<file path="src/rtl/cart_bus_pkg.sv">
`default_nettype none
// ============================================================================
// Module  : cart_bus_pkg
// Purpose : Shared types and address map for the cartridge bus master.
//           Defines the bus-cycle state enum, the registered request
//           record and Game Boy cartridge address-window helpers.
// Ports   : none (package)
// Revision: 1.0 - initial release
// ============================================================================
package cart_bus_pkg;

  typedef enum logic [2:0] {
    IDLE   = 3'd0,
    SETUP  = 3'd1,
    STROBE = 3'd2,
    HOLD   = 3'd3,
    RESP   = 3'd4
  } state_t;

  localparam logic [15:0] ROM_BANK0_END = 16'h3FFF;
  localparam logic [15:0] ROM_END       = 16'h7FFF;
  localparam logic [15:0] BANK_SEL_LO   = 16'h2000;
  localparam logic [15:0] BANK_SEL_HI   = 16'h3FFF;
  localparam logic [15:0] SRAM_LO       = 16'hA000;
  localparam logic [15:0] SRAM_HI       = 16'hBFFF;

  typedef struct packed {
    logic        we;
    logic [15:0] addr;
    logic [7:0]  wdata;
  } cart_req_t;

  // External cartridge RAM window: the only range that selects /CS.
  function automatic logic in_sram(input logic [15:0] addr);
    return (addr >= SRAM_LO) && (addr <= SRAM_HI);
  endfunction

  // MBC ROM bank-select register window.
  function automatic logic in_bank_sel(input logic [15:0] addr);
    return (addr >= BANK_SEL_LO) && (addr <= BANK_SEL_HI);
  endfunction

endpackage
`default_nettype wire

</file>
<file path="src/rtl/cart_bus_phase_timer.sv">
`default_nettype none
// ============================================================================
// Module  : cart_bus_phase_timer
// Purpose : Phase-length down counter. A load sets the count to
//           PHASE_CLKS-1; it then counts down and holds at zero. done is
//           high while the count is zero, i.e. in the last cycle of a phase.
// Ports   : clk  - clock
//           rst  - asynchronous active-low reset
//           load - start a new phase (count <= PHASE_CLKS-1)
//           done - current cycle is the last of the phase
// Revision: 1.0 - initial release
// ============================================================================
module cart_bus_phase_timer #(
  parameter int unsigned PHASE_CLKS = 4
) (
  input  logic clk,
  input  logic rst,
  input  logic load,
  output logic done
);

  logic [7:0] count;

  always_ff @(posedge clk or negedge rst) begin
    if (!rst) begin
      count <= 8'd0;
    end else if (load) begin
      count <= 8'(PHASE_CLKS - 1);
    end else if (count != 8'd0) begin
      count <= count - 8'd1;
    end
  end

  assign done = (count == 8'd0);

endmodule
`default_nettype wire

</file>
<file path="src/rtl/cart_bus_master.sv">
`default_nettype none
// ============================================================================
// Module  : cart_bus_master
// Purpose : Initiator side of the Game Boy cartridge bus. Turns one
//           single-beat host request at a time into a SETUP/STROBE/HOLD bus
//           cycle (PHASE_CLKS clocks each) followed by a one-cycle response.
//           All bus outputs are registered from the next-state decode.
// Config  : CART_BUS_MASTER_BANK_SHADOW_EN adds bank_shadow[4:0], a copy of
//           the last completed write to 0x2000-0x3FFF (0 stored as 1).
// Ports   : clk, rst (async active-low)
//           req_valid/req_ready/req_we/req_addr/req_wdata - host request
//           rsp_valid/rsp_rdata - completion pulse and read data
//           cart_addr, cart_data_out/oe/in, cart_rd_n, cart_wr_n,
//           cart_cs_n, cart_clk - cartridge bus
// Revision: 1.0 - initial release
// ============================================================================
module cart_bus_master
  import cart_bus_pkg::*;
#(
  parameter int unsigned PHASE_CLKS = 4
) (
  input  logic        clk,
  input  logic        rst,
  input  logic        req_valid,
  output logic        req_ready,
  input  logic        req_we,
  input  logic [15:0] req_addr,
  input  logic [7:0]  req_wdata,
  output logic        rsp_valid,
  output logic [7:0]  rsp_rdata,
  output logic [15:0] cart_addr,
  output logic [7:0]  cart_data_out,
  output logic        cart_data_oe,
  input  logic [7:0]  cart_data_in,
  output logic        cart_rd_n,
  output logic        cart_wr_n,
  output logic        cart_cs_n,
  output logic        cart_clk
`ifdef CART_BUS_MASTER_BANK_SHADOW_EN
  ,
  output logic [4:0]  bank_shadow
`endif
);

  state_t    state, state_next;
  cart_req_t req_r, cur;
  logic      load, done, busy_next;
  logic [7:0] rd_cap;

  cart_bus_phase_timer #(.PHASE_CLKS(PHASE_CLKS)) u_timer (
    .clk  (clk),
    .rst  (rst),
    .load (load),
    .done (done)
  );

  assign req_ready = (state == IDLE);

  // In IDLE the outputs for the first SETUP cycle must come from the live
  // request, since req_r is only written at the accepting edge.
  always_comb begin
    state_next = state;
    load       = 1'b0;
    cur        = req_r;
    if (state == IDLE) begin
      cur.we    = req_we;
      cur.addr  = req_addr;
      cur.wdata = req_wdata;
    end
    case (state)
      IDLE:   if (req_valid) begin state_next = SETUP;  load = 1'b1; end
      SETUP:  if (done)      begin state_next = STROBE; load = 1'b1; end
      STROBE: if (done)      begin state_next = HOLD;   load = 1'b1; end
      HOLD:   if (done)            state_next = RESP;
      RESP:                        state_next = IDLE;
      default:                     state_next = IDLE;
    endcase
  end

  assign busy_next = (state_next == SETUP) || (state_next == STROBE) ||
                     (state_next == HOLD);

  always_ff @(posedge clk or negedge rst) begin
    if (!rst) begin
      state         <= IDLE;
      req_r         <= '0;
      rd_cap        <= 8'd0;
      rsp_valid     <= 1'b0;
      rsp_rdata     <= 8'd0;
      cart_addr     <= 16'd0;
      cart_data_out <= 8'd0;
      cart_data_oe  <= 1'b0;
      cart_rd_n     <= 1'b1;
      cart_wr_n     <= 1'b1;
      cart_cs_n     <= 1'b1;
      cart_clk      <= 1'b0;
    end else begin
      state <= state_next;
      if (state == IDLE && req_valid) begin
        req_r <= cur;
      end
      cart_addr     <= busy_next ? cur.addr : 16'd0;
      cart_cs_n     <= !(busy_next && in_sram(cur.addr));
      cart_rd_n     <= !(!cur.we && (state_next == SETUP || state_next == STROBE));
      cart_wr_n     <= !(cur.we && state_next == STROBE);
      cart_data_oe  <= busy_next && cur.we;
      cart_data_out <= (busy_next && cur.we) ? cur.wdata : 8'd0;
      cart_clk      <= (state_next == STROBE);
      rsp_valid     <= (state_next == RESP);
      // Sample the bus at the end of STROBE, but only publish it together
      // with rsp_valid so rsp_rdata stays stable between responses.
      if (state == STROBE && done) begin
        rd_cap <= req_r.we ? 8'd0 : cart_data_in;
      end
      if (state == HOLD && done) begin
        rsp_rdata <= rd_cap;
      end
    end
  end

`ifdef CART_BUS_MASTER_BANK_SHADOW_EN
  // Updated on the edge leaving RESP, so visible the cycle after rsp_valid.
  // Bank 0 maps to bank 1 exactly as the MBC register does.
  always_ff @(posedge clk or negedge rst) begin
    if (!rst) begin
      bank_shadow <= 5'd1;
    end else if (state == RESP && req_r.we && in_bank_sel(req_r.addr)) begin
      bank_shadow <= (req_r.wdata[4:0] == 5'd0) ? 5'd1 : req_r.wdata[4:0];
    end
  end
`else
  // Bank shadow register not present in this build.
`endif

endmodule
`default_nettype wire

</file>
<file path="config.mk">
export PLATFORM = ihp-sg13g2
export DESIGN_NAME = cart_bus_master
export DESIGN_NICKNAME = d
export VERILOG_FILES = /design/src/rtl/cart_bus_pkg.sv /design/src/rtl/cart_bus_phase_timer.sv /design/src/rtl/cart_bus_master.sv
export SDC_FILE = /design/constraint.sdc
export NUM_CORES = 1
export LEC_CHECK = 0
export BUFFER_PORTS_ARGS = -buffer_cell sg13g2_buf_1
export CORE_ASPECT_RATIO = 1.75
export CORE_MARGIN = 20
export CORE_UTILIZATION = 49
export CTS_BUF_LIST = sg13g2_buf_8 sg13g2_buf_16
export DETAILED_ROUTE_END_ITERATION = 12
export MAX_ROUTING_LAYER = Metal4
export PLACE_DENSITY = 0.77
export SLEW_MARGIN = 15
export SYNTH_ARGS = -nofsm -noshare
export SYNTH_HDL_FRONTEND = slang
export SYNTH_SLANG_ARGS = --single-unit
</file>
<file path="constraint.sdc">
create_clock -name clk -period 1.1 [get_ports clk]
set_input_delay 0.275 -clock clk [delete_from_list [all_inputs] [get_ports clk]]
set_output_delay 0.275 -clock clk [all_outputs]
set_load 0.01 [all_outputs]
</file>
==> results of run 1 <==
[critical path, stage by stage, from the launching register on]
cell      delay (ps)
dfrbpq_2         190
nor2_2            80
nand2_2           60
inv_2             50
buf_8             80
buf_8             70
[path summary, 6_finish.rpt]
| check | to | slack, ps | cells after the start | start |
|---|---|---|---|---|
| worst max-delay path | req_ready | 10 | 5 | state[0] |
| worst min-delay path | cart_data_out[2] | 160 | 3 | req_wdata[2] |
| worst max register to register | req_r[12] | 40 | 8 | state[0] |
| worst min register to register | cart_data_out[6] | 300 | 2 | req_r[6] |
| max in group asynchronous | rsp_rdata[2] | 480 | 3 | rst |
| min in group asynchronous | state[1] | 380 | 2 | rst |
[placed cells by master (no fill, tap or decap), types with 2 or more instances in the layout]
cell type	netlist	layout
o21ai_1	7	7
buf_2	5	16
nor2_2	2	2
and2_1	3	3
buf_8	0	4
inv_1	13	27
dfrbpq_2	0	4
nor2_1	5	5
buf_1	7	120
nand4_1	5	5
a21oi_1	29	29
buf_4	3	10
dfrbpq_1	81	77
nand3_1	3	3
nor2b_1	10	10
mux2_1	41	41
a22oi_1	3	3
nand2b_1	5	4
buf_16	0	16
nor3_1	3	3
nor3_2	3	3
a21o_1	2	2
nand2_1	59	59
mux2_2	2	2
[sequential cells by signal, indices dropped and copies added, names as in the netlist, 2 cells and up]
name and cells:
req_r 25, cart_data_out 8, u_timer.count 8, rsp_rdata 8, cart_addr 16, state 2
rd_cap 8
[repair_timing]
action | 4_1_cts | 5_1_grt
resized for setup | 9 | 10
pin swaps | 3 | 7
endpoints found under the hold margin | 0 | 0
setup buffers | 4 | 11
setup endpoints to repair | 15 | 43
[final cells by class]
class / count / area (um^2)
clock buffer: 17 / 749.3
multi-input combinational: 188 / 2059
sequential: 81 / 3975
inverter: 13 / 72.58
fill: 549 / 4033
timing repair buffer: 149 / 1232
clock inverter: 15 / 81.65
[metal layers]
metal	vias to the layer above	global-route usage [%]	wire length, um
Metal5	-	-	0
Metal2	1158	20.79	7000
Metal3	71	8.895	4208
Metal4	0	0	441
Metal1	1385	-	-
[kinds of logic (layout without fill, tap and decap cells)]
kind of cell              Yosys count  in the layout  share of synthesized area [%]
xor gates and xnor gates            1              1                         0.2329
muxes                              43             43                          12.58
DFF                                81             81                          63.67
AOI/OAI and AO/OA                  41             41                          6.170
and+or+nand+nor                   103            103                          13.97
buffers and inverters              28            194                          3.377
[stage by stage]
step	worst slack, ps	power [mW]	hold WS [ps]	utilization, %
2_1_floorplan	-40.28	4.028	272.5	-
3_3_place_gp	-19.62	4.118	282.4	58.53
3_5_place_dp	-62.06	4.122	291.6	58.53
4_1_cts	-21.75	7.306	137.9	65.94
5_1_grt	-40.14	7.432	131.3	66.95
6_report	11.10	7.262	159.5	66.95
[power breakdown]
part,switching (mW),total (mW),internal [mW]
logic,0.0654,0.112,0.0461
clock network,0.960,3.17,2.21
registers,0.00462,3.98,3.97
total,1.03,7.26,6.23
==> flow_metrics.tcl, run 1 <==
set metrics [dict create \
    ioPinCount 75 \
    worstPathRequired_ps 820 \
    grt_pass1_wl_um 17920 \
    setup_tns_ps 0 \
    finalHoldViolations 0 \
    clock_skew_ps 5.319 \
    area_growth_pct 31.09 \
    drt_first_pass_iters 4 \
    layoutNonFillerInstCount 463 \
    cts_buffers 17 \
    setup_viol 0 \
    die_w_um 125.3 \
    synth-seq-cells 81 \
    num_vias 2614 \
    drcViolationCount 0 \
    cts.reportedPaths.clkPinSlew_ps 30 \
    yosysWarningCount 1 \
    first_iter_violations 165 \
    place_area_um2 7143 \
    p_per_area_nw_per_um2 888.8 \
    synthTopCellsByArea "dfrbpq_1 (64%), mux2_1 (12%), nand2_1 (6.9%), a21oi_1 (4.2%), nor2b_1 (1.5%)" \
    failed_checks "fanout limit" \
    slew_headroom_pct 92.38 \
    cts_buffer_depth 2 \
    num_tap_cells 0 \
    leakage_nw 315.4 \
    drv_fanout 1 \
    fin_area_um2 8170 \
    synth-main-ff-cell "dfrbpq_1" \
    clock_sinks 81 \
    core_area_um2 12200 \
    yosysTopAreaCell "dfrbpq_1" \
    rows 38 \
    cp-end-kind "output port" \
    antenna_left 0 \
    clock-root-buffer "buf_8" \
    cp-start-kind "flop" \
    grt_max_degree 17 \
    clkLatencyLatePin_ps 290 \
    gp_congestion 0.6057 \
    routed_wl_um 11650 \
    cts_tree "done" \
    htree_levels 4 \
    dp.cells 416 \
    dieArea_um2 23700 \
    overflow 0 \
    nets 486 \
    viasPerCell 5.646 \
    max_cap_viol_count 0 \
    fmax_mhz 918.4 \
    wire_per_inst_um 25.16 \
    syn_nets 333 \
    die_h_um 189.2 \
    worst_ep_arrival_time_ps 810 \
    synth_most_common_cell "dfrbpq_1" \
    hold_path.class "in -> reg" \
    grt_usage_pct 9.801 \
    grt_pass1_vias 2684 \
    synth_cell_types 27 \
    finalCritPeriodShare_pct 98.99 \
    drive_above_1_share_pct 13.17 \
    diodes 0 \
    ys_seq_area_share_pct 63.67 \
    worstMarginPinSlew_ps 191.0 \
    period_needed_ps 1089 \
    syn_area_um2 6232 \
    synthDominantCellAreaShare_pct 63.67 \
    path_max_fanout 6 \
    status "complete, but fails checks" \
    critical_path_class "reg -> out" \
    postSynthAreaPerCell_um2 20.98 \
    synth.top_cells.by_count "dfrbpq_1 (81), nand2_1 (59), mux2_1 (41)" \
    start_util_pct 51.07 \
    io_buffers 74 \
    antenna_found_initial 0 \
    dp_hpwl_um 8675 \
    holdBufCountCts 0 \
    ir_worst_vdd_v 0.01073 \
    synthCells 297 \
    grt_setup_unrepaired "true" \
    final_max_slew_viol_count 0 \
]
No activity file was read; power rests on OpenSTA's default activity.
==> inputs of run 2 (changes only) <==
Settings changed: SYNTH_HIERARCHICAL set to 1.
==> run 2 against run 1 <==
Effect of this change: non-clock buffer count up 5; critical path type is now reg -> reg; the run ends with fanout limit, setup timing unresolved; setup slack worse by 190 ps; final area up 3.9%; fmax down 15%; die area up 0.74%; clock skew down 0.88 ps.
==> flow_metrics.tcl, run 2 <==
set metrics [dict create \
    grt_usage_pct 9.972 \
    holdCritStartpoint "req_addr[11]" \
    drt_first_pass_iters 4 \
    synth.top_cells.by_count "dfrbpq_1 (81), mux2_1 (44), nand2_1 (37)" \
    diodes 0 \
    nFillCells 529 \
    worstHoldPathCells 3 \
    failed_checks "fanout limit, setup timing" \
    leakage_nw 312.1 \
    cp-start-kind "flop" \
    holdBufCountCts 0 \
    synthDominantCellAreaShare_pct 63.03 \
    ir_worst_vdd_v 0.01239 \
    period_needed_ps 1281 \
    clkLatencyLatePin_ps 290 \
    cts.reportedPaths.clkPinSlew_ps 30 \
    synthSimpleGateAreaFrac_pct 13.80 \
    yosys.area_share.xor_xnor_pct 0 \
    whs_ps 158.5 \
    grt_pass1_vias 2719 \
    clock-root-buffer "buf_8" \
    worstPathRequired_ps 1280 \
    path_max_fanout 8 \
    largest-register "req_r" \
    start_util_pct 51.30 \
    yosysWarningCount 4 \
    viasPerCell 5.708 \
    cts_buffers 17 \
    synth_compound_area_share_pct 6.685 \
    synthCells 290 \
    overflow 0 \
    grt_pass1_wl_um 18470 \
    synth_most_common_cell "dfrbpq_1" \
    drv_fanout 1 \
    clock_skew_ps 4.435 \
    htree_levels 4 \
    ioPinCount 75 \
    yosysTopAreaCell "dfrbpq_1" \
    ys_seq_area_share_pct 63.03 \
    grt_setup_unrepaired "true" \
    syn_area_um2 6296 \
    setup_viol 53 \
    cts_buffer_depth 2 \
    wire_per_inst_um 26.83 \
    core_area_um2 12270 \
    die_w_um 125.7 \
    final_common_cell "buf_1" \
    synth-main-ff-cell "dfrbpq_1" \
    area_growth_pct 34.78 \
    syn_nets 326 \
    die_h_um 190.0 \
    fin_area_um2 8486 \
    p_per_area_nw_per_um2 1550 \
    status "complete, but fails checks" \
    finalHoldViolations 0 \
    grt_max_degree 17 \
    slew_headroom_pct 89.88 \
    multi_input_area_um2 2273 \
    cts_tree "done" \
    setup_tns_ps -6826 \
    max_cap_viol_count 0 \
    largest_reg_flops 25 \
    io_buffers 74 \
    dp_hpwl_um 9000 \
    dieArea_um2 23870 \
    synth-seq-cells 81 \
    largestRegisters "req_r x25, cart_addr x16" \
    worst_ep_arrival_time_ps 1460 \
    synth_comb_area_leader "simple AND/OR/NAND/NOR gates" \
    nets 482 \
    postSynthAreaPerCell_um2 21.71 \
    final_max_slew_viol_count 0 \
    synth_cell_types 28 \
    cp-end-kind "flop" \
    synthTopCellsByArea "dfrbpq_1 (63%), mux2_1 (13%), a21oi_1 (4.5%), nand2_1 (4.3%), nand3_1 (2.7%)" \
    critical_path_class "reg -> reg" \
    rows 38 \
    r2r_slack_ps -180 \
    holdPathEnd "cart_addr[11]" \
    gp_congestion 0.6430 \
    num_vias 2620 \
    dp_worst_setup_slack_ps -126.3 \
    first_iter_violations 177 \
    antenna_found_initial 0 \
    muxShareOfSynthArea_pct 12.68 \
    place_area_um2 7385 \
    worstMarginPinSlew_ps 253.8 \
    layout_common_cells "buf_1 (123), dfrbpq_1 (79), mux2_1 (44)" \
    drcViolationCount 0 \
    clock_sinks 81 \
    hold_path.class "in -> reg" \
    drive_above_1_share_pct 20.26 \
    postLayoutCoreUtil_pct 69.15 \
    worstRegToRegCells 8 \
    routed_wl_um 12320 \
    finalCritPeriodShare_pct 116.4 \
    seq_area_um2 3972 \
    antenna_left 0 \
    fmax_mhz 780.9 \
    rr_startpoint "u_timer/count[3]" \
    setup_ws_ps -180.6 \
    rr_endpoint "rsp_rdata[5]" \
    num_tap_cells 0 \
]
[run 2: metal layers]
metal | track usage [%] | wire (um) | vias up
Metal1 | - | - | 1405
Metal2 | 21.10 | 7637 | 1165
Metal3 | 9.091 | 4408 | 50
Metal4 | 0 | 268 | 0
Metal5 | - | 0 | -
[run 2: worst max path at each step]
stage,start,to,slack [ps],depth (start not counted)
detailed placement,u_timer/count[3],u_timer/count[5],-130,8
finish,u_timer/count[3],rsp_rdata[5],-180,8
global placement,u_timer/count[3],u_timer/count[7],-90,8
CTS,u_timer/count[7],u_timer/count[5],-140,8
floorplan,u_timer/count[4],rd_cap[0],-220,5
global route,u_timer/count[3],rsp_rdata[6],-260,8
[run 2: repair_timing]
item	in CTS	in global routing
setup buffers	13	5
gates resized for setup	14	18
pin swaps	7	7
endpoints found under the setup margin	52	57
[run 2: where the power goes]
group	total [mW]	internal, mW	switching, mW
clock network	3.17	2.21	0.955
logic	3.85	1.91	1.94
registers	6.14	5.80	0.342
total	13.2	9.92	3.23
[run 2: metrics by stage]
step	std cells	total power [mW]
CTS	456	13.02
detailed placement	411	9.564
floorplan	290	8.377
global route	459	13.73
finish	459	13.16
global placement	411	9.464
[run 2: kinds of logic after synthesis]
group / Yosys count
buf+inv: 25
flops: 81
mux: 44
compound gates: 44
simple gates: 96
[run 2: layout make-up]
type / count / area share, %
multi-input combinational: 184 / 26.79
clock inverter: 15 / 0.9622
clock buffer: 17 / 8.830
inverter: 8 / 0.7056
sequential: 81 / 46.80
timing repair buffer: 154 / 15.91
[run 2: worst max-delay path: stages (launching register included)]
cell and delay (ps):
dfrbpq_2 180, or4_1 230, nor3_2 100, buf_2 110, nand3_1 90, buf_1 100, nor2_2 80, buf_8 110
mux2_1 160
==> inputs of run 3 (changes only) <==
==> constraint.sdc (replaced) <==
create_clock -name clk -period 1.1 [get_ports clk]
set_input_delay 0.22 -clock clk [delete_from_list [all_inputs] [get_ports clk]]
set_output_delay 0.22 -clock clk [all_outputs]
set_load 0.01 [all_outputs]
==> run 3 against run 2 <==
Effect of this change: the run still ends with fanout limit, setup timing unresolved; worst hold slack lost 55 ps; first-iteration DRC count rose by 5.1%; global-route usage did not move; critical path depth did not move; routed wire length fell by 2.0%; combinational power down 2%; register-to-register slack improved by 50 ps; via count is 1.9% higher; utilization shrank 0.52 points; sequential power is essentially flat; critical endpoint is now u_timer/count[4]; largest power group unchanged.
==> flow_metrics.tcl, run 3 (same netlist as run 2, synthesis figures left out) <==
set metrics [dict create \
    status "complete, but fails checks" \
    failed_checks "fanout limit, setup timing" \
    cts_buffer_depth 2 \
    layoutNonFillerInstCount 451 \
    worstSetupStartpoint "u_timer/count[3]" \
    final_max_slew_viol_count 0 \
    gp_congestion 0.6417 \
    max_cap_viol_count 0 \
    htree_levels 4 \
    finalHoldViolations 0 \
    grt_max_degree 17 \
    cts_tree "done" \
    nets 474 \
    drive_above_1_share_pct 19.73 \
    slowest_delay_ps 220 \
    largestRegisters "req_r x25, cart_addr x16" \
    worstPathRequired_ps 1270 \
    rows 38 \
    first_iter_violations 186 \
    worst_ep_arrival_time_ps 1400 \
    holdBufCountCts 0 \
    r2r_slack_ps -130 \
    finalCritPeriodShare_pct 111.6 \
    slew_headroom_pct 90.92 \
    drt_first_pass_iters 4 \
    clock_sinks 81 \
    critical_path_class "reg -> reg" \
    drv_fanout 1 \
    antenna_found_initial 0 \
    num_vias 2670 \
    path_cells "or4_1 -> nor3_2 -> buf_2 -> mux2_1 -> a22oi_1 -> nor2_2 -> or3_1 -> o21ai_1" \
    holdCritStartpoint "req_addr[10]" \
    cp-end-kind "flop" \
    viasPerCell 5.920 \
    rr_endpoint "u_timer/count[4]" \
    area_growth_pct 33.78 \
    p_per_area_nw_per_um2 1557 \
    slowest_stage "or4_1" \
    whs_ps 103.3 \
    clock-root-buffer "buf_8" \
    die_h_um 190.0 \
    grt_pass1_wl_um 18600 \
    layout_common_cells "buf_1 (118), dfrbpq_1 (78), mux2_1 (44)" \
    overflow 0 \
    worstMarginPinSlew_ps 227.7 \
    holdPathEnd "cart_addr[10]" \
    final_common_cell "buf_1" \
    routed_wl_um 12070 \
    diodes 0 \
    cts_buffers 17 \
    crit_family "simple AND/OR/NAND/NOR gates" \
    grt_setup_unrepaired "true" \
    die_w_um 125.7 \
    drcViolationCount 0 \
    leakage_nw 310.9 \
    hold_path.class "in -> reg" \
    num_tap_cells 0 \
    dieArea_um2 23870 \
    rr_startpoint "u_timer/count[3]" \
    largest_reg_flops 25 \
    ioPinCount 75 \
    largest-register "req_r" \
    dp_hpwl_um 9202 \
    p_total_mw 13.11 \
    clock_skew_ps 6.791 \
    dp.cells 408 \
    clkLatencyLatePin_ps 290 \
    grt_pass1_vias 2771 \
    start_util_pct 51.30 \
    ir_worst_vdd_v 0.01982 \
    worstRegToRegCells 8 \
    cts.reportedPaths.clkPinSlew_ps 30 \
    antenna_left 0 \
    wire_per_inst_um 26.77 \
    grt_usage_pct 9.972 \
    path_max_fanout 4 \
    worstHoldPathCells 3 \
    fmax_mhz 814.3 \
    setup_viol 51 \
    core_area_um2 12270 \
    setup_ws_ps -128.0 \
    period_needed_ps 1228 \
    io_buffers 74 \
    path_buf_inv 1 \
    cp-start-kind "flop" \
]
## run 3: where the power goes
part | total, mW | internal, mW | switching [mW]
clock network | 3.18 | 2.21 | 0.963
logic | 3.79 | 1.92 | 1.87
registers | 6.15 | 5.80 | 0.352
total | 13.1 | 9.93 | 3.18
## run 3: final cells by class
class                      count  area, um^2
sequential                    81        3974
fill                         557        3850
multi-input combinational    184        2261
timing repair buffer         146        1297
clock buffer                  17       749.3
clock inverter                15       81.65
inverter                       8       59.88
## run 3: how the worst max path moves through the flow
stage	end	slack, ps	depth (start not counted)
floorplan	rd_cap[0]	-220	5
global placement	u_timer/count[7]	-80	8
detailed placement	u_timer/count[3]	-120	8
CTS	u_timer/count[7]	-100	8
global route	rsp_rdata[6]	-170	7
finish	u_timer/count[4]	-130	8
## run 3: repair_timing
action / CTS / global route
gates cloned: 0 / 0
pin swaps: 5 / 5
gates resized for setup: 18 / 12
endpoints found under the hold margin: 0 / 0
endpoints found under the setup margin: 51 / 55
setup buffers: 10 / 3
## run 3: layer usage
| layer | track usage, % | wire length (um) | vias up |
|---|---|---|---|
| Metal5 | - | 0 | - |
| Metal4 | 0.09768 | 447 | 0 |
| Metal3 | 9.121 | 4370 | 70 |
| Metal2 | 20.96 | 7255 | 1208 |
| Metal1 | - | - | 1392 |
## run 3: stage by stage
stage                     worst slack [ps]  cell area, um^2  util, %  setup TNS (ps)
after CTS                           -98.52             8350    68.04           -3133
after floorplan                     -219.3             6445        -           -4056
after detailed placement            -120.0             7328    59.71           -3274
after global routing                -173.4             8422    68.63           -6902
after global placement              -84.47             7328    59.71           -2511
final                               -128.0             8422    68.63           -3377
## run 3: worst min-delay path: stages
cell	delay, ps
buf_1	60
nand2_1	40
a21oi_2	40
